Note: the PDK is modified. The flow below ran on ASAP7 with modified .lib files, in which the cells' delays, pin capacitances and power were randomly rescaled. The results are therefore not those of the original ASAP7. The other PDK files (.lef, .gds, wire RC) are unchanged.

### config.mk
export PLATFORM = asap7
export DESIGN_NAME = multi_timer
export DESIGN_NICKNAME = d
export VERILOG_FILES = /design/src/rtl/multi_timer_pkg.sv /design/src/rtl/timer_channel.sv /design/src/rtl/multi_timer.sv
export SDC_FILE = /design/constraint.sdc
export NUM_CORES = 1
export LEC_CHECK = 0
export ABC_AREA = 1
export CAP_MARGIN = 20
export CORE_UTILIZATION = 55
export CORNER = TC
export CTS_CLUSTER_DIAMETER = 30
export CTS_CLUSTER_SIZE = 28
export DETAILED_ROUTE_END_ITERATION = 16
export DONT_BUFFER_PORTS = 1
export HOLD_SLACK_MARGIN = 3.0
export PLACE_DENSITY = 0.73
export SYNTH_ARGS = -nofsm -noshare
export SYNTH_HDL_FRONTEND = slang
export SYNTH_SLANG_ARGS = --single-unit
export TC_NLDM_LIB_FILES = /design/modified/asap7sc7p5t_AO_RVT_TT_nldm_211120.lib /design/modified/asap7sc7p5t_INVBUF_RVT_TT_nldm_220122.lib /design/modified/asap7sc7p5t_OA_RVT_TT_nldm_211120.lib /design/modified/asap7sc7p5t_SIMPLE_RVT_TT_nldm_211120.lib /design/modified/asap7sc7p5t_SEQ_RVT_TT_nldm_220123.lib
### constraint.sdc
# times in ps, capacitances in fF
create_clock -name clk -period 1690 [get_ports clk]
set_clock_uncertainty 20 [all_clocks]
set_input_delay 338 -clock clk [delete_from_list [all_inputs] [get_ports clk]]
set_output_delay 338 -clock clk [all_outputs]
set_load 2 [all_outputs]
### src/rtl/multi_timer_pkg.sv
// Shared types and width helpers for the multi-channel countdown timer.
// Holds the per-channel state enum, the progress level codes driven to the
// RGB LED driver, and the width functions used by the top and the channels.
package multi_timer_pkg;

   typedef enum logic [1:0] {
      ST_STOP  = 2'd0,
      ST_RUN   = 2'd1,
      ST_ALARM = 2'd2
   } state_t;

   localparam logic [1:0] LVL_IDLE = 2'd0;  // channel not running
   localparam logic [1:0] LVL_HIGH = 2'd1;  // more than half left
   localparam logic [1:0] LVL_MID  = 2'd2;  // 20..50 % left
   localparam logic [1:0] LVL_LOW  = 2'd3;  // 20 % or less left

   // Channel select width; a single channel still gets a 1-bit select.
   function automatic int f_ch_w(input int n_ch);
      return (n_ch > 1) ? $clog2(n_ch) : 1;
   endfunction

   // Width holding the largest total seconds value (MAX_MIN:59).
   function automatic int f_tot_w(input int max_min);
      return $clog2(max_min * 60 + 60);
   endfunction

   // Width of a counter that must hold 0..n-1 (at least one bit).
   function automatic int f_cnt_w(input int n);
      return (n > 1) ? $clog2(n) : 1;
   endfunction

endpackage

### src/rtl/timer_channel.sv
// One countdown channel: minute/second editing, start/pause, second tick
// divider, expiry with optional auto-reload, alarm with self-clear timer and
// the progress level. Buttons arrive already gated by the channel select.
//
// Ports:
//   clk, rst                 clock, async active-high reset
//   i_btn_min/sec/ss/rst     button pulses routed to this channel
//   i_repeat_en              auto-reload enable, sampled at expiry
//   o_min, o_sec             remaining time
//   o_preset_min/sec         latched start value
//   o_run, o_alarm           state flags
//   o_expire_p               one-cycle expiry pulse (registered)
//   o_level                  progress level, LVL_IDLE unless running
//
// state    | meaning
// ---------+---------------------------------------------------------
// ST_STOP  | idle or paused; min/sec buttons edit the time
// ST_RUN   | counting down one second per TICK_DIV cycles
// ST_ALARM | expired at 0:00, waiting for a button or the self-clear
module timer_channel
   import multi_timer_pkg::*;
#(
   parameter int TICK_DIV  = 1000,
   parameter int MAX_MIN   = 59,
   parameter int ALARM_SEC = 30,
   parameter int TOT_W     = f_tot_w(MAX_MIN)
) (
   input  logic       clk,
   input  logic       rst,
   input  logic       i_btn_min,
   input  logic       i_btn_sec,
   input  logic       i_btn_ss,
   input  logic       i_btn_rst,
   input  logic       i_repeat_en,
   output logic [6:0] o_min,
   output logic [5:0] o_sec,
   output logic [6:0] o_preset_min,
   output logic [5:0] o_preset_sec,
   output logic       o_run,
   output logic       o_alarm,
   output logic       o_expire_p,
   output logic [1:0] o_level
);

   localparam int TK_W = f_cnt_w(TICK_DIV);
   localparam int AL_W = f_cnt_w(ALARM_SEC + 1);
   localparam int PW   = TOT_W + 3;

   state_t            r_state;
   state_t            w_state_nxt;
   logic [6:0]        r_min;
   logic [5:0]        r_sec;
   logic [6:0]        r_pmin;
   logic [5:0]        r_psec;
   logic [TK_W-1:0]   r_tick;
   logic [AL_W-1:0]   r_al_cnt;
   logic              r_edited;
   logic              r_expire_p;

   logic              w_zero;
   logic              w_preset_zero;
   logic              w_wrap;
   logic              w_start;
   logic              w_expire;
   logic              w_alarm_clr;
   logic              w_alarm_to;
   logic [PW-1:0]     w_rem;
   logic [PW-1:0]     w_pre;

   assign w_zero        = (r_min == 7'd0) && (r_sec == 6'd0);
   assign w_preset_zero = (r_pmin == 7'd0) && (r_psec == 6'd0);
   assign w_wrap        = (r_tick == TK_W'(TICK_DIV - 1));
   assign w_start       = (r_state == ST_STOP) && i_btn_ss && !w_zero;
   // A pause or reset landing on the wrap cycle suppresses the expiry.
   assign w_expire      = (r_state == ST_RUN) && !i_btn_rst && !i_btn_ss && w_wrap &&
                          (r_min == 7'd0) && (r_sec == 6'd1);
   assign w_alarm_clr   = i_btn_min | i_btn_sec | i_btn_ss;
   // Down-counter loaded with ALARM_SEC at expiry; terminal count is the
   // wrap that sees 1 left. ALARM_SEC = 0 disables the self-clear.
   assign w_alarm_to    = (ALARM_SEC > 0) && (r_state == ST_ALARM) && w_wrap &&
                          (r_al_cnt == AL_W'(1));

   assign w_rem = PW'(r_min) * PW'(60) + PW'(r_sec);
   assign w_pre = PW'(r_pmin) * PW'(60) + PW'(r_psec);

   // State register
   always_ff @(posedge clk or posedge rst) begin
      if (rst) r_state <= ST_STOP;
      else     r_state <= w_state_nxt;
   end

   // Next-state logic
   always_comb begin
      w_state_nxt = r_state;
      if (i_btn_rst) begin
         w_state_nxt = ST_STOP;
      end else begin
         case (r_state)
            ST_STOP:  if (w_start) w_state_nxt = ST_RUN;
            ST_RUN: begin
               if (i_btn_ss)                      w_state_nxt = ST_STOP;
               else if (w_expire && !i_repeat_en) w_state_nxt = ST_ALARM;
            end
            ST_ALARM: if (w_alarm_clr || w_alarm_to) w_state_nxt = ST_STOP;
            default:  w_state_nxt = ST_STOP;
         endcase
      end
   end

   // Time, preset, tick and alarm datapath
   always_ff @(posedge clk or posedge rst) begin
      if (rst) begin
         r_min      <= 7'd0;
         r_sec      <= 6'd0;
         r_pmin     <= 7'd0;
         r_psec     <= 6'd0;
         r_tick     <= '0;
         r_al_cnt   <= '0;
         r_edited   <= 1'b0;
         r_expire_p <= 1'b0;
      end else begin
         r_expire_p <= w_expire;
         if (i_btn_rst) begin
            r_min    <= 7'd0;
            r_sec    <= 6'd0;
            r_pmin   <= 7'd0;
            r_psec   <= 6'd0;
            r_tick   <= '0;
            r_al_cnt <= '0;
            r_edited <= 1'b0;
         end else begin
            case (r_state)
               ST_STOP: begin
                  r_tick <= '0;
                  if (w_start) begin
                     // A plain resume after a pause keeps the old preset.
                     if (w_preset_zero || r_edited) begin
                        r_pmin <= r_min;
                        r_psec <= r_sec;
                     end
                     r_edited <= 1'b0;
                  end else if (i_btn_min) begin
                     r_min    <= (r_min == 7'(MAX_MIN)) ? 7'd0 : r_min + 7'd1;
                     r_edited <= 1'b1;
                  end else if (i_btn_sec) begin
                     r_sec    <= (r_sec == 6'd59) ? 6'd0 : r_sec + 6'd1;
                     r_edited <= 1'b1;
                  end
               end
               ST_RUN: begin
                  if (i_btn_ss) begin
                     r_tick <= '0;
                  end else begin
                     r_tick <= w_wrap ? '0 : r_tick + TK_W'(1);
                     if (w_expire) begin
                        if (i_repeat_en) begin
                           r_min <= r_pmin;
                           r_sec <= r_psec;
                        end else begin
                           r_min    <= 7'd0;
                           r_sec    <= 6'd0;
                           r_al_cnt <= AL_W'(ALARM_SEC);
                        end
                     end else if (w_wrap) begin
                        if (r_sec == 6'd0) begin
                           r_sec <= 6'd59;
                           r_min <= r_min - 7'd1;
                        end else begin
                           r_sec <= r_sec - 6'd1;
                        end
                     end
                  end
               end
               ST_ALARM: begin
                  if (w_alarm_clr) begin
                     r_tick <= '0;
                  end else begin
                     r_tick <= w_wrap ? '0 : r_tick + TK_W'(1);
                     if (w_wrap && (r_al_cnt != '0)) r_al_cnt <= r_al_cnt - AL_W'(1);
                  end
               end
               default: r_tick <= '0;
            endcase
         end
      end
   end

   // Outputs
   always_comb begin
      o_run   = 1'b0;
      o_alarm = 1'b0;
      o_level = LVL_IDLE;
      case (r_state)
         ST_RUN: begin
            o_run = 1'b1;
            if (w_rem * PW'(5) <= w_pre)    o_level = LVL_LOW;
            else if (w_rem * PW'(2) > w_pre) o_level = LVL_HIGH;
            else                             o_level = LVL_MID;
         end
         ST_ALARM: o_alarm = 1'b1;
         default:  o_level = LVL_IDLE;
      endcase
   end

   assign o_min        = r_min;
   assign o_sec        = r_sec;
   assign o_preset_min = r_pmin;
   assign o_preset_sec = r_psec;
   assign o_expire_p   = r_expire_p;

endmodule

### src/rtl/multi_timer.sv
// Multi-channel countdown timer top. Routes the shared button pulses to the
// selected channel, muxes the selected channel onto the display/LED outputs
// and collects per-channel run/alarm/expiry flags. All channels count
// independently in the background.
//
// Ports:
//   clk, rst                         clock, async active-high reset
//   sel                              selected channel (>= N_CH selects none)
//   btn_min_p, btn_sec_p,
//   btn_start_stop_p, btn_reset_p    single-cycle button pulses
//   repeat_en                        per-channel auto-reload enable
//   disp_min, disp_sec               remaining time of selected channel
//   preset_min, preset_sec           preset of selected channel
//   run, alarm, expire_p             per-channel flags
//   alarm_any                        OR of alarm
//   level                            progress level of selected channel
module multi_timer
   import multi_timer_pkg::*;
#(
   parameter int   N_CH      = 4,
   parameter int   TICK_DIV  = 1000,
   parameter int   MAX_MIN   = 59,
   parameter int   ALARM_SEC = 30,
   localparam int  CH_W      = f_ch_w(N_CH)
) (
   input  logic            clk,
   input  logic            rst,
   input  logic [CH_W-1:0] sel,
   input  logic            btn_min_p,
   input  logic            btn_sec_p,
   input  logic            btn_start_stop_p,
   input  logic            btn_reset_p,
   input  logic [N_CH-1:0] repeat_en,
   output logic [6:0]      disp_min,
   output logic [5:0]      disp_sec,
   output logic [6:0]      preset_min,
   output logic [5:0]      preset_sec,
   output logic [N_CH-1:0] run,
   output logic [N_CH-1:0] alarm,
   output logic            alarm_any,
   output logic [N_CH-1:0] expire_p,
   output logic [1:0]      level
);

   localparam int TOT_W = f_tot_w(MAX_MIN);

   logic            w_sel_ok;
   logic [N_CH-1:0] w_hit;
   logic [6:0]      w_min  [N_CH];
   logic [5:0]      w_sec  [N_CH];
   logic [6:0]      w_pmin [N_CH];
   logic [5:0]      w_psec [N_CH];
   logic [1:0]      w_lvl  [N_CH];

   // Extra bit so that N_CH = 2**CH_W compares without overflow.
   assign w_sel_ok = ({1'b0, sel} < (CH_W + 1)'(N_CH));

   for (genvar g = 0; g < N_CH; g++) begin : g_ch
      assign w_hit[g] = w_sel_ok && (sel == CH_W'(g));

      timer_channel #(
         .TICK_DIV  (TICK_DIV),
         .MAX_MIN   (MAX_MIN),
         .ALARM_SEC (ALARM_SEC),
         .TOT_W     (TOT_W)
      ) u_ch (
         .clk          (clk),
         .rst          (rst),
         .i_btn_min    (btn_min_p        & w_hit[g]),
         .i_btn_sec    (btn_sec_p        & w_hit[g]),
         .i_btn_ss     (btn_start_stop_p & w_hit[g]),
         .i_btn_rst    (btn_reset_p      & w_hit[g]),
         .i_repeat_en  (repeat_en[g]),
         .o_min        (w_min[g]),
         .o_sec        (w_sec[g]),
         .o_preset_min (w_pmin[g]),
         .o_preset_sec (w_psec[g]),
         .o_run        (run[g]),
         .o_alarm      (alarm[g]),
         .o_expire_p   (expire_p[g]),
         .o_level      (w_lvl[g])
      );
   end

   // At most one w_hit bit is set, so the loop acts as a one-hot mux.
   always_comb begin
      disp_min   = 7'd0;
      disp_sec   = 6'd0;
      preset_min = 7'd0;
      preset_sec = 6'd0;
      level      = LVL_IDLE;
      for (int i = 0; i < N_CH; i++) begin
         if (w_hit[i]) begin
            disp_min   = w_min[i];
            disp_sec   = w_sec[i];
            preset_min = w_pmin[i];
            preset_sec = w_psec[i];
            level      = w_lvl[i];
         end
      end
   end

   assign alarm_any = |alarm;

endmodule

### asap7_excerpts/config.mk
# Some lines of asap7/config.mk
# A value set with ?= is a default, which the design's own settings replace.
export DONT_USE_CELLS          = *x1p*_ASAP7* *xp*_ASAP7*
export DONT_USE_CELLS          += SDF* ICG*
export IO_PLACER_H             ?= M4
export IO_PLACER_V             ?= M5
export PLACE_DENSITY ?= 0.60
export MIN_ROUTING_LAYER       ?= M2
export MIN_CLK_ROUTING_LAYER   ?= M4
export MAX_ROUTING_LAYER       ?= M7
### asap7_excerpts/tech.lef
# Some lines of asap7/lef/asap7_tech_1x_201209.lef
LAYER M1
  TYPE ROUTING ;
  DIRECTION VERTICAL ;
  PITCH 0.036 ;
  WIDTH 0.018 ;
END M1
LAYER M2
  TYPE ROUTING ;
  DIRECTION HORIZONTAL ;
  WIDTH 0.018 ;
  PITCH 0.045 0.036 ;
END M2
LAYER M3
  TYPE ROUTING ;
  DIRECTION VERTICAL ;
  PITCH 0.036 ;
  WIDTH 0.018 ;
END M3
LAYER M4
  TYPE ROUTING ;
  DIRECTION HORIZONTAL ;
  PITCH 0.048 ;
  WIDTH 0.024 ;
END M4
LAYER M5
  TYPE ROUTING ;
  DIRECTION VERTICAL ;
  PITCH 0.048 ;
  WIDTH 0.024 ;
END M5
LAYER M6
  TYPE ROUTING ;
  DIRECTION HORIZONTAL ;
  PITCH 0.064 ;
  WIDTH 0.032 ;
END M6
LAYER M7
  TYPE ROUTING ;
  DIRECTION VERTICAL ;
  PITCH 0.064 ;
  WIDTH 0.032 ;
  TYPE ROUTING ;
  DIRECTION VERTICAL ;
END M7
# Some lines of asap7/lef/asap7sc7p5t_28_R_1x_220121a.lef
SITE asap7sc7p5t
  CLASS CORE ;
  SIZE 0.054 BY 0.270 ;
END asap7sc7p5t
### asap7_excerpts/setRC.tcl
# Some lines of asap7/setRC.tcl
# kohm/um and fF/um, for estimates until the routed wires are extracted.
set_layer_rc -layer M2 -resistance 4.62311E-02 -capacitance 1.84542E-01
set_layer_rc -layer M3 -resistance 3.63251E-02 -capacitance 1.53955E-01
set_layer_rc -layer M4 -resistance 2.03083E-02 -capacitance 1.89434E-01
set_layer_rc -layer M5 -resistance 1.93005E-02 -capacitance 1.71593E-01
set_layer_rc -layer M6 -resistance 1.18619E-02 -capacitance 1.76146E-01
set_layer_rc -layer M7 -resistance 1.25311E-02 -capacitance 1.47030E-01
set_wire_rc -signal -resistance 3.23151E-02 -capacitance 1.73323E-01
set_wire_rc -clock -resistance 5.13971E-02 -capacitance 1.44549E-01
### asap7_excerpts/modified/cells.lib
/* Modified .lib (not the original ASAP7 values) */
/* An excerpt, not the whole library; the values are the modified ones that the flow read. Cells:
   for some kinds of gate, the type with the most total area after synthesis (run 1). Some cells of
   the worst setup path after layout (run 1) are included. Some of that path's arcs have their delay
   table, with only the index points near the path's slews and loads. Where several tables fit an
   arc's edges, the slowest sets its delay; tables that set no delay on this path are left out. The
   other tables are samples, cut to their first index points. Units and nominal conditions, the same
   in each file, are given once. Other cells, attributes and tables are omitted. */
/* /design/modified/asap7sc7p5t_AO_RVT_TT_nldm_211120.lib (modified) */
library (asap7sc7p5t_AO_RVT_TT_nldm_211120) {
  delay_model : table_lookup;
  capacitive_load_unit (1,ff);
  leakage_power_unit : "1pW";
  time_unit : "1ps";
  voltage_unit : "1V";
  input_threshold_pct_fall : 50;
  input_threshold_pct_rise : 50;
  nom_voltage : 0.7;
  output_threshold_pct_fall : 50;
  output_threshold_pct_rise : 50;
  slew_lower_threshold_pct_fall : 10;
  slew_lower_threshold_pct_rise : 10;
  slew_upper_threshold_pct_fall : 90;
  slew_upper_threshold_pct_rise : 90;
  lu_table_template (delay_template_7x7_x1) {
    variable_1 : input_net_transition;
    variable_2 : total_output_net_capacitance;
  }
  cell (AO21x1_ASAP7_75t_R) {
    area : 0.08748;
    leakage_power () {
      value : 48.5332;
    }
    pin (Y) {
      direction : output;
      function : "(A1 * A2) + (B)";
      timing () {
        related_pin : "A1";
        timing_sense : positive_unate;
        timing_type : combinational;
        cell_rise (delay_template_7x7_x1) {
          index_1 ("5, 10");
          index_2 ("0.72, 1.44, 2.88");
          values ( \
            "16.4919, 19.7289, 25.6107", \
            "17.5878, 20.8231, 26.6996" \
          );
        }
      }
    }
    pin (A1) {
      direction : input;
      capacitance : 0.500422;
    }
    pin (A2) {
      direction : input;
      capacitance : 0.513018;
    }
    pin (B) {
      direction : input;
      capacitance : 0.513663;
    }
  }
}
/* /design/modified/asap7sc7p5t_INVBUF_RVT_TT_nldm_220122.lib (modified) */
library (asap7sc7p5t_INVBUF_RVT_TT_nldm_211120) {
  lu_table_template (delay_template_7x7_x1) {
    variable_1 : input_net_transition;
    variable_2 : total_output_net_capacitance;
  }
  power_lut_template (power_template_7x7_x1) {
    variable_1 : input_transition_time;
    variable_2 : total_output_net_capacitance;
  }
  cell (BUFx2_ASAP7_75t_R) {
    area : 0.0729;
    leakage_power () {
      value : 75.0343;
    }
    pin (Y) {
      direction : output;
      function : "A";
      timing () {
        related_pin : "A";
        timing_sense : positive_unate;
        timing_type : combinational;
        cell_rise (delay_template_7x7_x1) {
          index_1 ("5, 10");
          index_2 ("1.44, 2.88, 5.76");
          values ( \
            "13.3685, 15.9859, 20.7024", \
            "14.7718, 17.3342, 22.1371" \
          );
        }
      }
    }
    pin (A) {
      direction : input;
      capacitance : 0.438109;
    }
  }
  cell (INVx1_ASAP7_75t_R) {
    area : 0.04374;
    leakage_power () {
      value : 36.8343;
    }
    pin (Y) {
      direction : output;
      function : "!A";
      timing () {
        related_pin : "A";
        timing_sense : negative_unate;
        timing_type : combinational;
        cell_rise (delay_template_7x7_x1) {
          index_1 ("5, 10, 20, 40");
          index_2 ("0.72, 1.44, 2.88");
          values ( \
            "3.72986, 5.31428, 8.41077", \
            "4.69765, 6.27259, 9.34897", \
            "6.26033, 8.24504, 11.4289", \
            "8.47255, 11.1772, 15.2475" \
          );
        }
      }
      internal_power () {
        related_pin : "A";
        rise_power (power_template_7x7_x1) {
          index_1 ("5, 10, 20");
          index_2 ("0.72, 1.44");
          values ( \
            "0.199385, 0.204601", \
            "0.190629, 0.19555", \
            "0.187559, 0.19067" \
          );
        }
      }
    }
    pin (A) {
      direction : input;
      capacitance : 0.526939;
    }
  }
}
/* /design/modified/asap7sc7p5t_OA_RVT_TT_nldm_211120.lib (modified) */
library (asap7sc7p5t_OA_RVT_TT_nldm_211120) {
  lu_table_template (delay_template_7x7_x1) {
    variable_1 : input_net_transition;
    variable_2 : total_output_net_capacitance;
  }
  power_lut_template (power_template_7x7_x1) {
    variable_1 : input_transition_time;
    variable_2 : total_output_net_capacitance;
  }
  cell (OAI21x1_ASAP7_75t_R) {
    area : 0.11664;
    leakage_power () {
      value : 72.8442;
    }
    pin (Y) {
      direction : output;
      function : "(!A1 * !A2) + (!B)";
      timing () {
        related_pin : "A1";
        timing_sense : negative_unate;
        timing_type : combinational;
        cell_fall (delay_template_7x7_x1) {
          index_1 ("5, 10");
          index_2 ("0.72, 1.44, 2.88");
          values ( \
            "4.20527, 5.38237, 7.66893", \
            "4.83018, 6.02228, 8.33091" \
          );
        }
      }
      internal_power () {
        related_pin : "B";
        when : "(!A1 * A2)";
        rise_power (power_template_7x7_x1) {
          index_1 ("5, 10, 20");
          index_2 ("0.72, 1.44, 2.88");
          values ( \
            "0.404619, 0.408965, 0.415948", \
            "0.392833, 0.400704, 0.403565", \
            "0.387712, 0.390012, 0.399086" \
          );
        }
      }
    }
    pin (A1) {
      direction : input;
      capacitance : 1.02341;
    }
    pin (A2) {
      direction : input;
      capacitance : 0.876297;
    }
    pin (B) {
      direction : input;
      capacitance : 1.15063;
    }
  }
}
/* /design/modified/asap7sc7p5t_SIMPLE_RVT_TT_nldm_211120.lib (modified) */
library (asap7sc7p5t_SIMPLE_RVT_TT_nldm_211120) {
  lu_table_template (delay_template_7x7_x1) {
    variable_1 : input_net_transition;
    variable_2 : total_output_net_capacitance;
  }
  cell (AND2x4_ASAP7_75t_R) {
    area : 0.1458;
    pin (Y) {
      direction : output;
      function : "(A * B)";
      timing () {
        related_pin : "A";
        timing_sense : positive_unate;
        timing_type : combinational;
        cell_rise (delay_template_7x7_x1) {
          index_1 ("5, 10, 20");
          index_2 ("2.88, 5.76");
          values ( \
            "12.0086, 14.2721", \
            "12.7716, 15.0397", \
            "14.1999, 16.4591" \
          );
        }
      }
    }
    pin (A) {
      direction : input;
      capacitance : 0.756887;
    }
    pin (B) {
      direction : input;
      capacitance : 0.729949;
    }
  }
  cell (AND3x1_ASAP7_75t_R) {
    area : 0.08748;
    leakage_power () {
      value : 77.5852;
    }
    pin (Y) {
      direction : output;
      function : "(A * B * C)";
    }
    pin (A) {
      direction : input;
      capacitance : 0.436419;
    }
    pin (B) {
      direction : input;
      capacitance : 0.409231;
    }
    pin (C) {
      direction : input;
      capacitance : 0.408695;
    }
  }
  cell (FAx1_ASAP7_75t_R) {
    area : 0.20412;
    leakage_power () {
      value : 103.973;
    }
    pin (CON) {
      direction : output;
      function : "(!A * !B) + (!A * !CI) + (!B * !CI)";
      timing () {
        related_pin : "B";
        timing_sense : negative_unate;
        timing_type : combinational;
        when : "(!A * CI)";
        cell_rise (delay_template_7x7_x1) {
          index_1 ("40, 80");
          index_2 ("1.44, 2.88, 5.76");
          values ( \
            "27.6678, 36.1252, 52.8819", \
            "36.1016, 46.0055, 62.8958" \
          );
        }
      }
    }
    pin (SN) {
      direction : output;
      function : "(A * B * !CI) + (A * !B * CI) + (!A * B * CI) + (!A * !B * !CI)";
    }
    pin (A) {
      direction : input;
      capacitance : 1.51638;
    }
    pin (B) {
      direction : input;
      capacitance : 1.65727;
    }
    pin (CI) {
      direction : input;
      capacitance : 1.2404;
    }
  }
  cell (NAND2x1_ASAP7_75t_R) {
    area : 0.08748;
    leakage_power () {
      value : 52.0042;
    }
    pin (Y) {
      direction : output;
      function : "(!A) + (!B)";
      timing () {
        related_pin : "A";
        timing_sense : negative_unate;
        timing_type : combinational;
        cell_rise (delay_template_7x7_x1) {
          index_1 ("5, 10, 20, 40");
          index_2 ("0.72, 1.44");
          values ( \
            "8.30168, 10.673", \
            "9.674, 12.1232", \
            "12.6006, 15.0036", \
            "17.0652, 20.2562" \
          );
        }
      }
    }
    pin (A) {
      direction : input;
      capacitance : 0.910968;
    }
    pin (B) {
      direction : input;
      capacitance : 0.911105;
    }
  }
  cell (NOR2x1_ASAP7_75t_R) {
    area : 0.08748;
    leakage_power () {
      value : 45.9552;
    }
    pin (Y) {
      direction : output;
      function : "(!A * !B)";
      timing () {
        related_pin : "A";
        timing_sense : negative_unate;
        timing_type : combinational;
        cell_rise (delay_template_7x7_x1) {
          index_1 ("5, 10");
          index_2 ("0.72, 1.44");
          values ( \
            "7.78677, 10.1407", \
            "9.04829, 11.4208" \
          );
        }
      }
    }
    pin (A) {
      direction : input;
      capacitance : 0.901224;
    }
    pin (B) {
      direction : input;
      capacitance : 0.915462;
    }
  }
  cell (OR2x6_ASAP7_75t_R) {
    area : 0.17496;
    pin (Y) {
      direction : output;
      function : "(A) + (B)";
      timing () {
        related_pin : "A";
        timing_sense : positive_unate;
        timing_type : combinational;
        cell_fall (delay_template_7x7_x1) {
          index_1 ("5, 10, 20");
          index_2 ("2.88, 5.76");
          values ( \
            "13.0746, 14.5522", \
            "13.8905, 15.3991", \
            "15.4313, 16.9075" \
          );
        }
      }
    }
    pin (A) {
      direction : input;
      capacitance : 1.04726;
    }
    pin (B) {
      direction : input;
      capacitance : 1.03301;
    }
  }
  cell (OR3x1_ASAP7_75t_R) {
    area : 0.08748;
    leakage_power () {
      value : 53.3447;
    }
    pin (Y) {
      direction : output;
      function : "(A) + (B) + (C)";
    }
    pin (A) {
      direction : input;
      capacitance : 0.609254;
    }
    pin (B) {
      direction : input;
      capacitance : 0.569654;
    }
    pin (C) {
      direction : input;
      capacitance : 0.569948;
    }
  }
  cell (TIEHIx1_ASAP7_75t_R) {
    area : 0.04374;
    leakage_power () {
      value : 0.438416;
    }
    pin (H) {
      direction : output;
      function : "1";
    }
  }
  cell (XOR2x2_ASAP7_75t_R) {
    area : 0.16038;
    leakage_power () {
      value : 148.363;
    }
    pin (Y) {
      direction : output;
      function : "(A * !B) + (!A * B)";
      timing () {
        related_pin : "A";
        timing_sense : positive_unate;
        timing_type : combinational;
        when : "!B";
        cell_rise (delay_template_7x7_x1) {
          index_1 ("5, 10, 20");
          index_2 ("1.44, 2.88, 5.76");
          values ( \
            "14.1104, 16.5034, 20.6047", \
            "14.8493, 17.2407, 21.3419", \
            "16.2194, 18.5997, 22.6866" \
          );
        }
      }
    }
    pin (A) {
      direction : input;
      capacitance : 0.893212;
    }
    pin (B) {
      direction : input;
      capacitance : 0.94287;
    }
  }
}
/* /design/modified/asap7sc7p5t_SEQ_RVT_TT_nldm_220123.lib (modified) */
library (asap7sc7p5t_SEQ_RVT_TT_nldm_220123) {
  lu_table_template (delay_template_7x7) {
    variable_1 : input_net_transition;
    variable_2 : total_output_net_capacitance;
  }
  power_lut_template (passive_power_template_7x1) {
    variable_1 : input_transition_time;
  }
  cell (DFFASRHQNx1_ASAP7_75t_R) {
    area : 0.37908;
    leakage_power () {
      value : 138.506;
    }
    pin (QN) {
      direction : output;
      function : "IQN";
      timing () {
        related_pin : "CLK";
        timing_sense : non_unate;
        timing_type : rising_edge;
        cell_rise (delay_template_7x7) {
          index_1 ("5, 10, 20, 40");
          index_2 ("5.76, 11.52, 23.04");
          values ( \
            "61.7048, 80.6419, 116.525", \
            "63.054, 81.9913, 117.874", \
            "65.6737, 84.6269, 120.388", \
            "70.0246, 88.959, 124.842" \
          );
        }
      }
    }
    pin (CLK) {
      direction : input;
      capacitance : 0.481415;
      internal_power () {
        when : "(!D * !RESETN * !SETN * !QN)";
        rise_power (passive_power_template_7x1) {
          index_1 ("5, 10, 20");
          values ( \
            "0.349788, 0.345981, 0.339589" \
          );
        }
      }
    }
    pin (D) {
      direction : input;
      capacitance : 0.584146;
    }
    pin (RESETN) {
      direction : input;
      capacitance : 0.769382;
    }
    pin (SETN) {
      direction : input;
      capacitance : 1.12263;
    }
    ff (IQN,IQNN) {
      clear : "!SETN";
      clocked_on : "CLK";
      next_state : "!D";
      preset : "!RESETN";
    }
  }
}
(results with the modified .lib)
# Word-level counts from Yosys, hierarchy flattened
# Index checks and enable logic that the tools add are counted.
# Widths: inputs -> output; s select.
dict set report word_totals {
  regBits 180
  word_cells 597
}
dict set report op_classes {
  add_sub_neg 32
  mul 12
  n_lt_le_gt_ge 8
  eq_ne 87
  mux 248
  bitwise 24
  n_reduce_logical 150
}
# op count
set ops {}
lappend ops {{$mux 7} 60}
lappend ops {{$mux 6} 64}
lappend ops {{$mux 10} 16}
lappend ops {{$mux 5} 24}
lappend ops {{$add 13x6->14} 8}
lappend ops {{$mul 7x4->11 const B} 8}
lappend ops {{$pmux 10 s2} 4}
lappend ops {{$mux 2} 36}
lappend ops {{$reduce_and 6->1} 12}
lappend ops {{$gt 15x15->1} 4}
lappend ops {{$le 15x15->1} 4}
lappend ops {{$mul 15x3->15 const B} 4}
lappend ops {{$ne 3x2->1 const B} 20}
lappend ops {{$logic_not 7->1} 8}
lappend ops {{$pmux 7 s2} 4}
lappend ops {{$logic_and 1x1->1} 52}
lappend ops {{$logic_not 6->1} 8}
lappend ops {{$ne 3x1->1 const B} 16}
lappend ops {{$pmux 6 s2} 4}
lappend ops {{$add 10x1->10 const B} 4}
lappend ops {{$eq 10x10->1 const B} 4}
lappend ops {{$pmux 5 s2} 4}
lappend ops {{$ne 4x1->1 const B} 8}
lappend ops {{$add 7x1->7 const B} 4}
lappend ops {{26 further kinds} 181}

# Depth between registers and ports, before layout
# Gate-level depths: netlist (run 1).
dict set report depth {
  ltp_word 13
  depth_mapped 38
}

# By module
# A second synthesis (run 1) with hierarchy kept.
dict set report unflattened {
  cells_unflattened 3654
  area_unflattened_um2 382.448
}
# mod n_inst cells_per_inst area_per_inst_um2 seq_area_each_um2
set by_module_without_submodules {}
lappend by_module_without_submodules {{timer_channel at g_ch[1].u_ch ...} 2 866 91.271 17.059}
lappend by_module_without_submodules {{timer_channel at g_ch[0].u_ch} 1 849 90.586 17.059}
lappend by_module_without_submodules {{timer_channel at g_ch[3].u_ch} 1 827 88.457 17.059}
lappend by_module_without_submodules {multi_timer 1 246 20.864 0.000}

# Worst setup path before layout (run 1)
# No wires, ideal clock.
dict set report synth_path {
  path_kind {flip-flop to output port}
  from {reg g_ch[1].u_ch.r_min[2]}
  to {out level[1]}
  arrival_ps 535.2
  path_slack_ps 796.8
  path_stages_with_launch 27
  path_cell_list {DFFASRHQNx1 FAx1 FAx1 FAx1 INVx1 FAx1 AND3x1 BUFx3 OR3x1 INVx1 OAI21x1 INVx1 AO21x1 INVx1 MAJx2 AO21x1 FAx1 FAx1 INVx1 NAND2x1 OAI21x1 INVx1 AND2x4 OAI21x1 NAND2x1 OAI21x1 OR2x6}
}
dict set report synth_via {
  elab_chain_len 9
  word_cells_on_any_way 11
}
# item line_no
set synth_rtl {}
lappend synth_rtl {{start, declared} timer_channel.sv:51} ;# logic [6:0] r_min;
lappend synth_rtl {{start signal, assigned} timer_channel.sv:143} ;# r_min <= (r_min == 7'(MAX_MIN)) ? 7'd0 : r_min + 7'd1;
lappend synth_rtl {{start signal, assigned} timer_channel.sv:157} ;# r_min <= r_pmin;
lappend synth_rtl {{start signal, assigned} timer_channel.sv:167} ;# r_min <= r_min - 7'd1;
lappend synth_rtl {{$mul 7x4->11 *} timer_channel.sv:83} ;# assign w_rem = PW'(r_min) * PW'(60) + PW'(r_sec);
lappend synth_rtl {{$add 13x6->14 *} timer_channel.sv:83}
lappend synth_rtl {{$mul 15x3->15 / $gt 15x15->1 (equally long branches)} {timer_channel.sv:196, timer_channel.sv:197}}
lappend synth_rtl {{$le 15x15->1 / $mux 2 (equally long branches)} {timer_channel.sv:196, timer_channel.sv:197}}
lappend synth_rtl {{$mux 2 *} timer_channel.sv:196} ;# if (w_rem * PW'(5) <= w_pre) o_level = LVL_LOW;
lappend synth_rtl {{$mux 2 *} timer_channel.sv:193} ;# case (r_state)
lappend synth_rtl {{$mux 2 * (3 in series)} multi_timer.sv:93} ;# if (w_hit[i]) begin
lappend synth_rtl {{end, declared} multi_timer.sv:42} ;# output logic [1:0] level
# Every way passes the cells marked *; elsewhere a longest branch is shown, timed or not.

# Worst setup path after layout (run 1)
dict set report layout_path {
  from {reg g_ch[1].u_ch.r_min[3]}
  to {out level[0]}
}
# The elaborated chain is that of the path after synthesis.

# Cells and area after synthesis (run 1), for the excerpt's cell types
# cell count total_area_um2
set synth_cell_usage {}
lappend synth_cell_usage {DFFASRHQNx1 180 68.234}
lappend synth_cell_usage {OAI21x1 346 40.357}
lappend synth_cell_usage {INVx1 853 37.310}
lappend synth_cell_usage {NAND2x1 306 26.769}
lappend synth_cell_usage {XOR2x2 152 24.378}
lappend synth_cell_usage {FAx1 114 23.270}
lappend synth_cell_usage {OR3x1 185 16.184}
lappend synth_cell_usage {AO21x1 181 15.834}
lappend synth_cell_usage {NOR2x1 133 11.635}
lappend synth_cell_usage {AND3x1 131 11.460}
lappend synth_cell_usage {BUFx2 145 10.570}
lappend synth_cell_usage {OR2x6 2 0.350}
lappend synth_cell_usage {AND2x4 1 0.146}
lappend synth_cell_usage {TIEHIx1 1 0.044}
lappend synth_cell_usage {{other types (32)} 566 66.762}
lappend synth_cell_usage {total 3296 353.303}

# Cell delays on the worst setup path of the routed design (run 1)
# Extracted parasitics: loads include the wires, and delays are computed at the effective capacitance, not at the whole load.
dict set report layout_launch {
  path_kind {flip-flop to output port}
  launch_clock_arrival_ps 57.7
}
# cell arc edge_in_out input_wire_delay_ps in_slew_ps fanout output_load_fF cell_delay_ps
set layout_arcs {}
lappend layout_arcs {DFFASRHQNx1 {CLK to QN} {rise to rise} 0.0 11.5 9 9.06 73.9}
lappend layout_arcs {FAx1 {CI to SN} {rise to fall} 0.8 73.8 1 1.81 57.4}
lappend layout_arcs {FAx1 {B to CON} {fall to rise} 0.2 44.4 3 3.48 40.5}
lappend layout_arcs {FAx1 {CON to SN} {rise to fall} 0.0 60.3 1 1.74 21.3}
lappend layout_arcs {FAx1 {B to CON} {fall to rise} 0.2 41.4 2 1.62 29.0}
lappend layout_arcs {INVx1 {A to Y} {rise to fall} 0.1 37.5 2 2.40 11.6}
lappend layout_arcs {FAx1 {CI to CON} {fall to rise} 0.2 13.7 2 1.55 20.6}
lappend layout_arcs {FAx1 {CON to SN} {rise to fall} 0.0 39.6 2 1.14 15.5}
lappend layout_arcs {AND3x1 {C to Y} {fall to fall} 0.1 29.0 7 6.37 26.3}
lappend layout_arcs {OR3x1 {C to Y} {fall to fall} 0.4 30.8 2 2.16 20.6}
lappend layout_arcs {INVx1 {A to Y} {fall to rise} 0.1 12.6 2 2.04 8.0}
lappend layout_arcs {OAI21x1 {A2 to Y} {rise to fall} 0.1 11.7 3 1.99 7.2}
lappend layout_arcs {{(+5 left out)} n/a n/a n/a n/a n/a n/a n/a}
lappend layout_arcs {FAx1 {CI to CON} {fall to rise} 0.1 14.1 3 3.23 30.5}
lappend layout_arcs {FAx1 {CI to CON} {rise to fall} 0.2 55.1 4 4.61 39.2}
lappend layout_arcs {FAx1 {CON to SN} {fall to rise} 0.0 55.8 1 0.59 17.2}
lappend layout_arcs {INVx1 {A to Y} {rise to fall} 0.0 26.5 2 2.09 9.3}
lappend layout_arcs {NAND2x1 {A to Y} {fall to rise} 0.1 11.1 1 1.21 11.6}
lappend layout_arcs {OAI21x1 {B to Y} {rise to fall} 0.1 14.0 1 0.59 5.7}
lappend layout_arcs {INVx1 {A to Y} {fall to rise} 0.0 5.9 1 0.90 4.3}
lappend layout_arcs {AND2x4 {A to Y} {rise to rise} 0.1 5.7 2 2.22 11.5}
lappend layout_arcs {OAI21x1 {A1 to Y} {rise to fall} 0.2 6.4 1 0.99 4.8}
lappend layout_arcs {NAND2x1 {B to Y} {fall to rise} 0.1 6.4 1 1.20 8.7}
lappend layout_arcs {OAI21x1 {B to Y} {rise to fall} 0.1 14.0 1 1.12 6.6}
lappend layout_arcs {OR2x6 {A to Y} {fall to fall} 0.1 9.6 1 2.37 13.5}
dict set report layout_path_end {
  arrival_ps 628.8
  required_ps 1332.0
  path_slack_ps 703.2
}

(results with the modified .lib)
==> metrics.md, run 1 <==
| Metric | Value |
|---|---|
| DR iter-0 viols | `587` |
| Commonest non-fill, non-tap cell in the layout | `INVx1` |
| Die W | `27.34 µm` |
| Register area share after synthesis | `0.1931` |
| Most used DFF post-synth | `DFFASRHQNx1` |
| Worst slew margin | `0.4355` |
| Fillcell total | `3599` |
| Fmax | `1013 MHz` |
| Via count | `26180` |
| Clock buffer depth | `2` |
| Minimum clock period | `986.8 ps` |
| Setup tns final | `0 ps` |
| GP Congestion | `0.6455` |
| Area grow syn2layout | `3.475%` |
| CTS Sinks | `180` |
| Critical-path top delay cell | `DFFASRHQNx1` |
| Antenna viol nets, final | `0` |
| Delay-heaviest family, CP | `adder cells` |
| Instance count of the mapped netlist | `3296` |
| Library cells used by synthesis | `46` |
| Crit Path Class | `register to output port` |
| Die height | `27.34 µm` |
| Final setup fails | `0` |
| Residual DRC | `0` |
| Effective utilization at floorplan | `0.5568` |
| RSZ-0062 raised after global routing | `no` |
| Status | `finished clean` |
| Die area | `747.7 µm²` |
| Crit path buf inv count | `6` |
| Simple-gate portion of the synthesized area | `0.2400` |
| FP Rows | `93` |
| Worst r2r src | `g_ch[2].u_ch.r_state[1]$_DFFE_PP0P_` |
| CTS Buf Count | `17` |
| WHS Endpoint | `g_ch[0].u_ch.o_sec[5]$_DFFE_PP0P_` |
| Clock slew at the register clock pins of the worst setup and hold paths | `12 ps` |
| Worst skew pair latency | `62 ps` |
| Mapped Area | `353.3 µm²` |
| Reg2reg path depth | `10` |
| Max-cap viol count | `0` |
| Hold Fails Final Rpt | `0` |
| Worst Tran Pin Value | `180.6 ps` |
| Yosys warnings | `1` |
| Final #Nets | `3460` |
| Final period util | `0.5839` |
| CP arrival | `629 ps` |
| Largest net degree at the start of global routing | `63` |
| CTS tree | `built` |
| Syn Area/Cell | `0.1072 µm²` |
| WL/cell | `2.058 µm` |
| H-tree Lvls | `4` |
| Worst Hold Class | `register to register` |
| R2R Setup Slk | `1342 ps` |
| Root Buffer | `BUFx8` |
| Core area | `634.6 µm²` |
| Ant diodes | `0` |
| Pins over their slew limit | `0` |
| Hpwl dp | `6085 µm` |
| WHS Path Cells | `1` |
| Post-CTS Setup Bufs | `0` |
| CTS Hold Bufs | `0` |
| CP Capture Type | `output port` |
| Adder-cell share of the synthesized area | `0.07032` |
| WL final | `7367 µm` |
| Share of cells above drive strength 1 | `0.1377` |
| HP Start | `g_ch[0].u_ch.o_preset_sec[5]$_DFFE_PP0P_` |
| Grt ovf | `0` |
| IO Port Bufs | `0` |
| Max stage delay on crit path | `74 ps` |
| Most frequent cells in the layout | `INVx1 (852), OAI21x1 (346), NAND2x1 (306)` |
| CP Max Fanout | `9` |
| Vias per std cell | `7.314` |
| Post-synthesis compound-gate area fraction | `0.2586` |
| GRT Total Usage | `0.1206` |
| Xor/xnor share of the synthesized area | `0.09570` |
| Req. time, crit path | `1332 ps` |
| Combinational family with the most area after synthesis | `compound AO/OA/AOI/OAI gates` |
| DR pass1 iterations | `4` |
| I/O Pins | `53` |
| RR Endpoint | `g_ch[2].u_ch.o_sec[3]$_DFFE_PP0P_` |
| Yosys reg bits | `180` |
| Vias in the first global route | `23080` |
| First-pass GRT wire length | `11650 µm` |
| CTS resizes | `0` |
| Asr flop ratio synth | `1.000` |
| CP Launch Type | `register` |
==> stage by stage <==
step	area, µm²	setup slack (ps)	std cells	hold WS [ps]	utilization
after detailed placement	356.0	759.7	3548	20.75	0.5610
after global placement	356.0	769.6	3548	20.97	0.5610
after CTS	365.6	696.5	3580	19.25	0.5761
after floorplan	361.1	796.8	3475	18.76	-
final	365.6	703.2	3580	20.32	0.5761
after global routing	365.6	674.0	3580	21.60	0.5761
==> worst reg2reg max path, delay by kind of cell, from the launching register on <==
| kind | cells | stage delay [ps] |
|---|---|---|
| AND/OR/NAND/NOR | 4 | 117 |
| AO/OA/AOI/OAI | 3 | 100 |
| buffers and inverters | 3 | 47 |
| flip-flops | 1 | 48 |
==> layout make-up <==
class | instances | area, µm² | area share
flip-flops and latches | 180 | 68.23 | 0.1866
clock buffers | 19 | 5.832 | 0.01595
clock inverters | 13 | 3.762 | 0.01029
inverters | 866 | 38.11 | 0.1043
well taps | 233 | 6.794 | 0.01858
multi-input cells | 2087 | 234.8 | 0.6423
repair buffers | 2 | 0.1750 | 0.0004786
tie cells | 180 | 7.873 | 0.02154
==> sequential cells by signal, summed over array words and instances, names as in the netlist <==
register                cells
g_ch.u_ch.o_preset_min     28
g_ch.u_ch.o_expire_p        4
g_ch.u_ch.o_preset_sec     24
g_ch.u_ch.o_sec            24
g_ch.u_ch.o_min            28
g_ch.u_ch.r_edited          4
g_ch.u_ch.r_state           8
g_ch.u_ch.r_al_cnt         20
g_ch.u_ch.r_tick           40
==> cells in the mapped netlist (all sizes together) (81+ instances only) <==
cell / instances / area share
XOR2: 159 / 0.072
AND2: 91 / 0.023
BUF: 162 / 0.034
OAI21: 346 / 0.11
AO21: 182 / 0.045
AO22: 81 / 0.030
INV: 866 / 0.11
FA: 114 / 0.066
NOR2: 137 / 0.035
OR3: 185 / 0.046
AND3: 132 / 0.033
DFFASRHQN: 180 / 0.19
NAND2: 312 / 0.078
==> routing by layer <==
metal / up-vias / track usage / wire length (µm)
M1: 10080 / - / -
M2: 14350 / 0.2833 / 2550
M3: 1621 / 0.2501 / 3718
M4: 129 / 0.03087 / 921
M5: 6 / 0.02256 / 175
M6: 0 / 0 / 2
M7: - / 0 / 0
==> worst max-delay path by stage <==
| stage | from | to | slack, ps | cells past startpoint |
|---|---|---|---|---|
| floorplan | g_ch[1].u_ch.o_min[2]$_DFFE_PP0P_ | level[1] | 797 | 26 |
| global placement | g_ch[1].u_ch.o_min[3]$_DFFE_PP0P_ | level[1] | 770 | 26 |
| detailed placement | g_ch[1].u_ch.o_min[3]$_DFFE_PP0P_ | level[1] | 760 | 26 |
| CTS | g_ch[1].u_ch.o_min[3]$_DFFE_PP0P_ | level[1] | 697 | 26 |
| global route | g_ch[1].u_ch.o_min[3]$_DFFE_PP0P_ | level[1] | 674 | 25 |
| finish | g_ch[1].u_ch.o_min[3]$_DFFE_PP0P_ | level[0] | 703 | 25 |
==> kinds of logic after synthesis <==
kind of cell,count (synthesis)
flops,180
xor+xnor,210
buf+inv,1028
other cells,1
fa+ha+maj,126
compound gates,807
simple gates,944
Power of run 1 is not shown: default switching activity piles up to over one toggle a cycle in this logic, so the estimate is an artifact.
==> run 2, diff against run 1 <==
==> constraint.sdc (replaced) <==
# times in ps, capacitances in fF
create_clock -name clk -period 960 [get_ports clk]
set_clock_uncertainty 20 [all_clocks]
set_input_delay 192 -clock clk [delete_from_list [all_inputs] [get_ports clk]]
set_output_delay 192 -clock clk [all_outputs]
set_load 2 [all_outputs]
(results with the modified .lib)
==> run 2 against run 1 <==
Against the previous run:
- sequential share of layout area about the same
- global-route usage about the same
- hold slack improved by 1.1 ps
- count of clock-buffer cells in the layout decreased by 2
- critical endpoint is now level[1]
==> metrics.md, run 2 (synthesis gave the netlist of run 1 again) <==
| Metric | Value |
|---|---|
| First-pass GRT wire length | `11680 µm` |
| IO Port Bufs | `0` |
| Area grow syn2layout | `3.598%` |
| Worst setup path end | `level[1]` |
| H-tree Lvls | `4` |
| Final setup fails | `0` |
| WL/cell | `2.078 µm` |
| Worst Hold Class | `register to register` |
| CTS Hold Bufs | `0` |
| Reg2reg path depth | `10` |
| Fmax | `1188 MHz` |
| Residual DRC | `0` |
| Fillcell total | `3696` |
| Final worst setup slack | `118.2 ps` |
| Max-cap viol count | `0` |
| Crit Path Class | `register to output port` |
| Hold Fails Final Rpt | `0` |
| Grt ovf | `0` |
| Via count | `26370` |
| CP arrival | `630 ps` |
| Vias per std cell | `7.367` |
| Biggest register | `g_ch.u_ch.r_tick` |
| Worst setup path start | `g_ch[1].u_ch.o_min[3]$_DFFE_PP0P_` |
| Status | `finished clean` |
| GP Congestion | `0.6536` |
| Clock slew at the register clock pins of the worst setup and hold paths | `14 ps` |
| Effective utilization at floorplan | `0.5568` |
| Core area | `634.6 µm²` |
| CTS Buf Count | `17` |
| CTS resizes | `0` |
| Worst skew pair latency | `61 ps` |
| Vias in the first global route | `23040` |
| CTS Sinks | `180` |
| Hpwl dp | `6077 µm` |
| Layout Utilization | `0.5768` |
| FF/Latch Area | `68.23 µm²` |
| Post-CTS Setup Bufs | `0` |
| Pins over their slew limit | `0` |
| R2R Setup Slk | `615 ps` |
| DR pass1 iterations | `4` |
| Share of cells above drive strength 1 | `0.1375` |
| DR iter-0 viols | `665` |
| Worst Tran Pin Value | `265.2 ps` |
| Clock buffer depth | `2` |
| Final #Nets | `3459` |
| Die area | `747.7 µm²` |
| FP Rows | `93` |
| Ant diodes | `0` |
| Minimum clock period | `841.8 ps` |
| Most frequent cells in the layout | `INVx1 (852), OAI21x1 (346), NAND2x1 (306)` |
| WL final | `7436 µm` |
| Largest net degree at the start of global routing | `119` |
| Post-place setup slack | `179.9 ps` |
| Final period util | `0.8769` |
| Die W | `27.34 µm` |
| Die height | `27.34 µm` |
| Setup tns final | `0 ps` |
| Worst slew margin | `0.1714` |
| Root Buffer | `BUFx8` |
| CP Max Fanout | `9` |
| RR Endpoint | `g_ch[2].u_ch.o_sec[3]$_DFFE_PP0P_` |
| Worst r2r src | `g_ch[2].u_ch.r_state[1]$_DFFE_PP0P_` |
| CP Launch Type | `register` |
| Placed Cells | `3547` |
| Req. time, crit path | `748 ps` |
| I/O Pins | `53` |
| Commonest non-fill, non-tap cell in the layout | `INVx1` |
| Final Non-Filler Cells | `3579` |
| Antenna viol nets, final | `0` |
| RSZ-0062 raised after global routing | `no` |
| CP Capture Type | `output port` |
| CTS tree | `built` |
| Max reg flops | `40` |
| GRT Total Usage | `0.1206` |
| Area of the multi-input gates | `234.8 µm²` |
==> run 2: layer usage <==
layer  vias up  routed length [µm]  track usage
M1       10080                   -            -
M2       14400                2589       0.2831
M3        1737                3686       0.2447
M4         137                 933      0.03315
M5           6                 217      0.02731
M6           4                   1            0
M7           -                   7    0.0009813
==> run 2: critical path, stage by stage (launching register included) <==
cell and delay [ps]:
DFFASRHQNx1 74, FAx1 57, FAx1 60, FAx1 29
INVx1 11, FAx1 35, AND3x1 26, OR3x1 21
INVx1 8, OAI21x1 7, INVx1 7, AO21x1 21
INVx1 5, MAJx2 18, AO21x1 23, FAx1 31
FAx1 56, INVx1 9, NAND2x1 12, OAI21x1 6
INVx1 4, AND2x4 12, OAI21x1 5, NAND2x1 9
OAI21x1 7, OR2x6 13
==> run 2: worst min path at each step <==
stage / start / to / slack (ps) / depth (start not counted)
after detailed placement: g_ch[0].u_ch.o_preset_sec[5]$_DFFE_PP0P_ / g_ch[0].u_ch.o_sec[5]$_DFFE_PP0P_ / 21 / 1
after global routing: g_ch[0].u_ch.o_preset_sec[5]$_DFFE_PP0P_ / g_ch[0].u_ch.o_sec[5]$_DFFE_PP0P_ / 21 / 1
final: g_ch[1].u_ch.o_preset_sec[5]$_DFFE_PP0P_ / g_ch[1].u_ch.o_sec[5]$_DFFE_PP0P_ / 21 / 1
after CTS: g_ch[0].u_ch.o_preset_sec[5]$_DFFE_PP0P_ / g_ch[0].u_ch.o_sec[5]$_DFFE_PP0P_ / 21 / 1
after global placement: g_ch[0].u_ch.o_preset_sec[5]$_DFFE_PP0P_ / g_ch[0].u_ch.o_sec[5]$_DFFE_PP0P_ / 21 / 1
after floorplan: g_ch[0].u_ch.o_preset_sec[5]$_DFFE_PP0P_ / g_ch[0].u_ch.o_sec[5]$_DFFE_PP0P_ / 19 / 1
==> run 2: metrics by stage <==
step                cell area, µm²  hold WS [ps]
floorplan                    361.1         18.76
global placement             356.0         21.05
detailed placement           356.0         21.14
CTS                          366.0         20.73
global route                 366.0         20.96
finish                       366.0         21.46
==> run 2: cell type report <==
class	count	area share
tap	233	0.01856
sequential	180	0.1864
clock inverter	15	0.01299
clock buffer	17	0.01450
inverter	866	0.1041
multi-input combinational	2087	0.6415
tie	180	0.02151
timing repair buffer	1	0.0003983
Power of run 2 is left out for the same reason.
==> run 3, diff against run 2 <==
--- a/config.mk
+++ b/config.mk
@@ -15,6 +15,7 @@
 export DONT_BUFFER_PORTS = 1
 export HOLD_SLACK_MARGIN = 3.0
 export PLACE_DENSITY = 0.73
+export RECOVER_POWER = 100
 export SYNTH_ARGS = -nofsm -noshare
 export SYNTH_HDL_FRONTEND = slang
 export SYNTH_SLANG_ARGS = --single-unit
(results with the modified .lib)
==> run 3 against run 2 <==
Against the previous run:
- the flow now finishes with violations (capacitance limit, slew limit)
- via count up 0.28%
- critical path depth unchanged
- wire length is 0.16% higher
- sequential share of layout area barely moved
- critical path type unchanged
==> metrics.md, run 3 (synthesis gave the netlist of run 1 again) <==
| Metric | Value |
|---|---|
| Die area | `747.7 µm²` |
| CP Max Fanout | `9` |
| CTS Hold Bufs | `0` |
| Hpwl dp | `6077 µm` |
| CP arrival | `633 ps` |
| Max stage delay on crit path | `75 ps` |
| CP Launch Type | `register` |
| DR iter-0 viols | `648` |
| Most frequent cells in the layout | `INVx1 (855), OAI21x1 (346), NAND2x1 (306)` |
| DR pass1 iterations | `4` |
| Crit path buf inv count | `6` |
| Area grow syn2layout | `3.512%` |
| Worst skew pair latency | `61 ps` |
| Post-CTS Setup Bufs | `0` |
| Vias in the first global route | `23040` |
| Final setup fails | `0` |
| Crit Path Class | `register to output port` |
| Final instance area | `365.7 µm²` |
| Grt ovf | `0` |
| Fillcell total | `3699` |
| Minimum clock period | `845.2 ps` |
| IO Port Bufs | `0` |
| CP Capture Type | `output port` |
| Commonest non-fill, non-tap cell in the layout | `INVx1` |
| Placed Cells | `3547` |
| Hold Fails Final Rpt | `0` |
| Worst Tran Pin Value | `501.1 ps` |
| Final Non-Filler Cells | `3579` |
| Die height | `27.34 µm` |
| Delay-heaviest family, CP | `adder cells` |
| Max-cap viol count | `2` |
| GP Congestion | `0.6536` |
| Root Buffer | `BUFx8` |
| CTS Sinks | `180` |
| Vias per std cell | `7.388` |
| Status | `finished with violations` |
| Worst hold margin | `21.08 ps` |
| Core area | `634.6 µm²` |
| Pins over their slew limit | `119` |
| Fmax | `1183 MHz` |
| First-pass GRT wire length | `11680 µm` |
| Setup tns final | `0 ps` |
| Ant diodes | `0` |
| Area of placed instances | `356.0 µm²` |
| Critical-path top delay cell | `DFFASRHQNx1` |
| Req. time, crit path | `748 ps` |
| Biggest register | `g_ch.u_ch.r_tick` |
| Share of cells above drive strength 1 | `0.1363` |
| Wire length on M2 | `2572 µm` |
| I/O Pins | `53` |
| Final period util | `0.8804` |
| Clock buffer depth | `2` |
| Via count | `26440` |
| H-tree Lvls | `4` |
| GRT Total Usage | `0.1206` |
| Max reg flops | `40` |
| WL/cell | `2.081 µm` |
| Failing checks | `capacitance limit, slew limit` |
| Worst slew margin | `-0.5659` |
| CTS resizes | `0` |
| CTS tree | `built` |
| Largest net degree at the start of global routing | `119` |
| Wire length on M3 | `3689 µm` |
| Antenna viol nets, final | `0` |
| Residual DRC | `0` |
| Final #Nets | `3459` |
| FF/Latch Area | `68.23 µm²` |
| M4 WL | `962 µm` |
| CTS Buf Count | `17` |
| Area of the multi-input gates | `234.6 µm²` |
| RSZ-0062 raised after global routing | `no` |
| Die W | `27.34 µm` |
| FP Rows | `93` |
| Effective utilization at floorplan | `0.5568` |
| Clock slew at the register clock pins of the worst setup and hold paths | `14 ps` |
| WL final | `7448 µm` |
| Worst Hold Class | `register to register` |
## run 3: changes by cell type in the layout (fill, tap and decap cells not counted)
cell	before	now
INVx1	852	855
INVx2	12	10
OR2x4	0	2
OR2x6	2	0
BUFx2	0	1
BUFx6f	1	0
INVx3	3	2
NOR2x1	133	134
NOR2x2	4	3
## run 3: cell type report
cell class	count	share of cell area
Sequential cell	180	0.1866
Inverter	866	0.1041
Clock inverter	15	0.01300
Tie cell	180	0.02153
Clock buffer	17	0.01451
Multi-Input combinational cell	2087	0.6415
Timing Repair Buffer	1	0.0001993
Tap cell	233	0.01858
## run 3: per-stage QoR
| step | utilization | setup WS [ps] |
|---|---|---|
| after floorplan | - | 212.8 |
| after global placement | 0.5609 | 185.7 |
| after detailed placement | 0.5609 | 179.9 |
| after CTS | 0.5768 | 116.5 |
| after global routing | 0.5763 | 81.90 |
| final | 0.5763 | 114.8 |
## run 3: final timing paths
kind,to,from,slack (ps),depth (start not counted)
worst max-delay path,level[1],g_ch[1].u_ch.o_min[3]$_DFFE_PP0P_,115,25
worst min-delay path,g_ch[1].u_ch.o_sec[5]$_DFFE_PP0P_,g_ch[1].u_ch.o_preset_sec[5]$_DFFE_PP0P_,21,1
worst max register to register,g_ch[2].u_ch.o_min[4]$_DFFE_PP0P_,g_ch[2].u_ch.r_state[1]$_DFFE_PP0P_,614,10
worst min register to register,g_ch[1].u_ch.o_sec[5]$_DFFE_PP0P_,g_ch[1].u_ch.o_preset_sec[5]$_DFFE_PP0P_,21,1
max in group asynchronous,g_ch[1].u_ch.r_tick[9]$_DFF_PP0_,rst,442,2
min in group asynchronous,g_ch[2].u_ch.r_tick[6]$_DFF_PP0_,rst,178,1
## run 3: worst register-to-register path, delay by kind of cell, from the launching register on
kind,cells,stage delay (ps)
AO/OA/AOI/OAI,3,98
buffers and inverters,3,46
flip-flops,1,48
AND/OR/NAND/NOR,4,119
## run 3: layer usage
metal | vias to the layer above | part of all wire | track usage
M1 | 10080 | - | -
M2 | 14440 | 0.35 | 0.2831
M3 | 1775 | 0.50 | 0.2447
M4 | 140 | 0.13 | 0.03315
M5 | 8 | 0.029 | 0.02731
M6 | 4 | 0.00040 | 0
M7 | - | 0.00067 | 0.0009813
Power of run 3 is left out for the same reason.
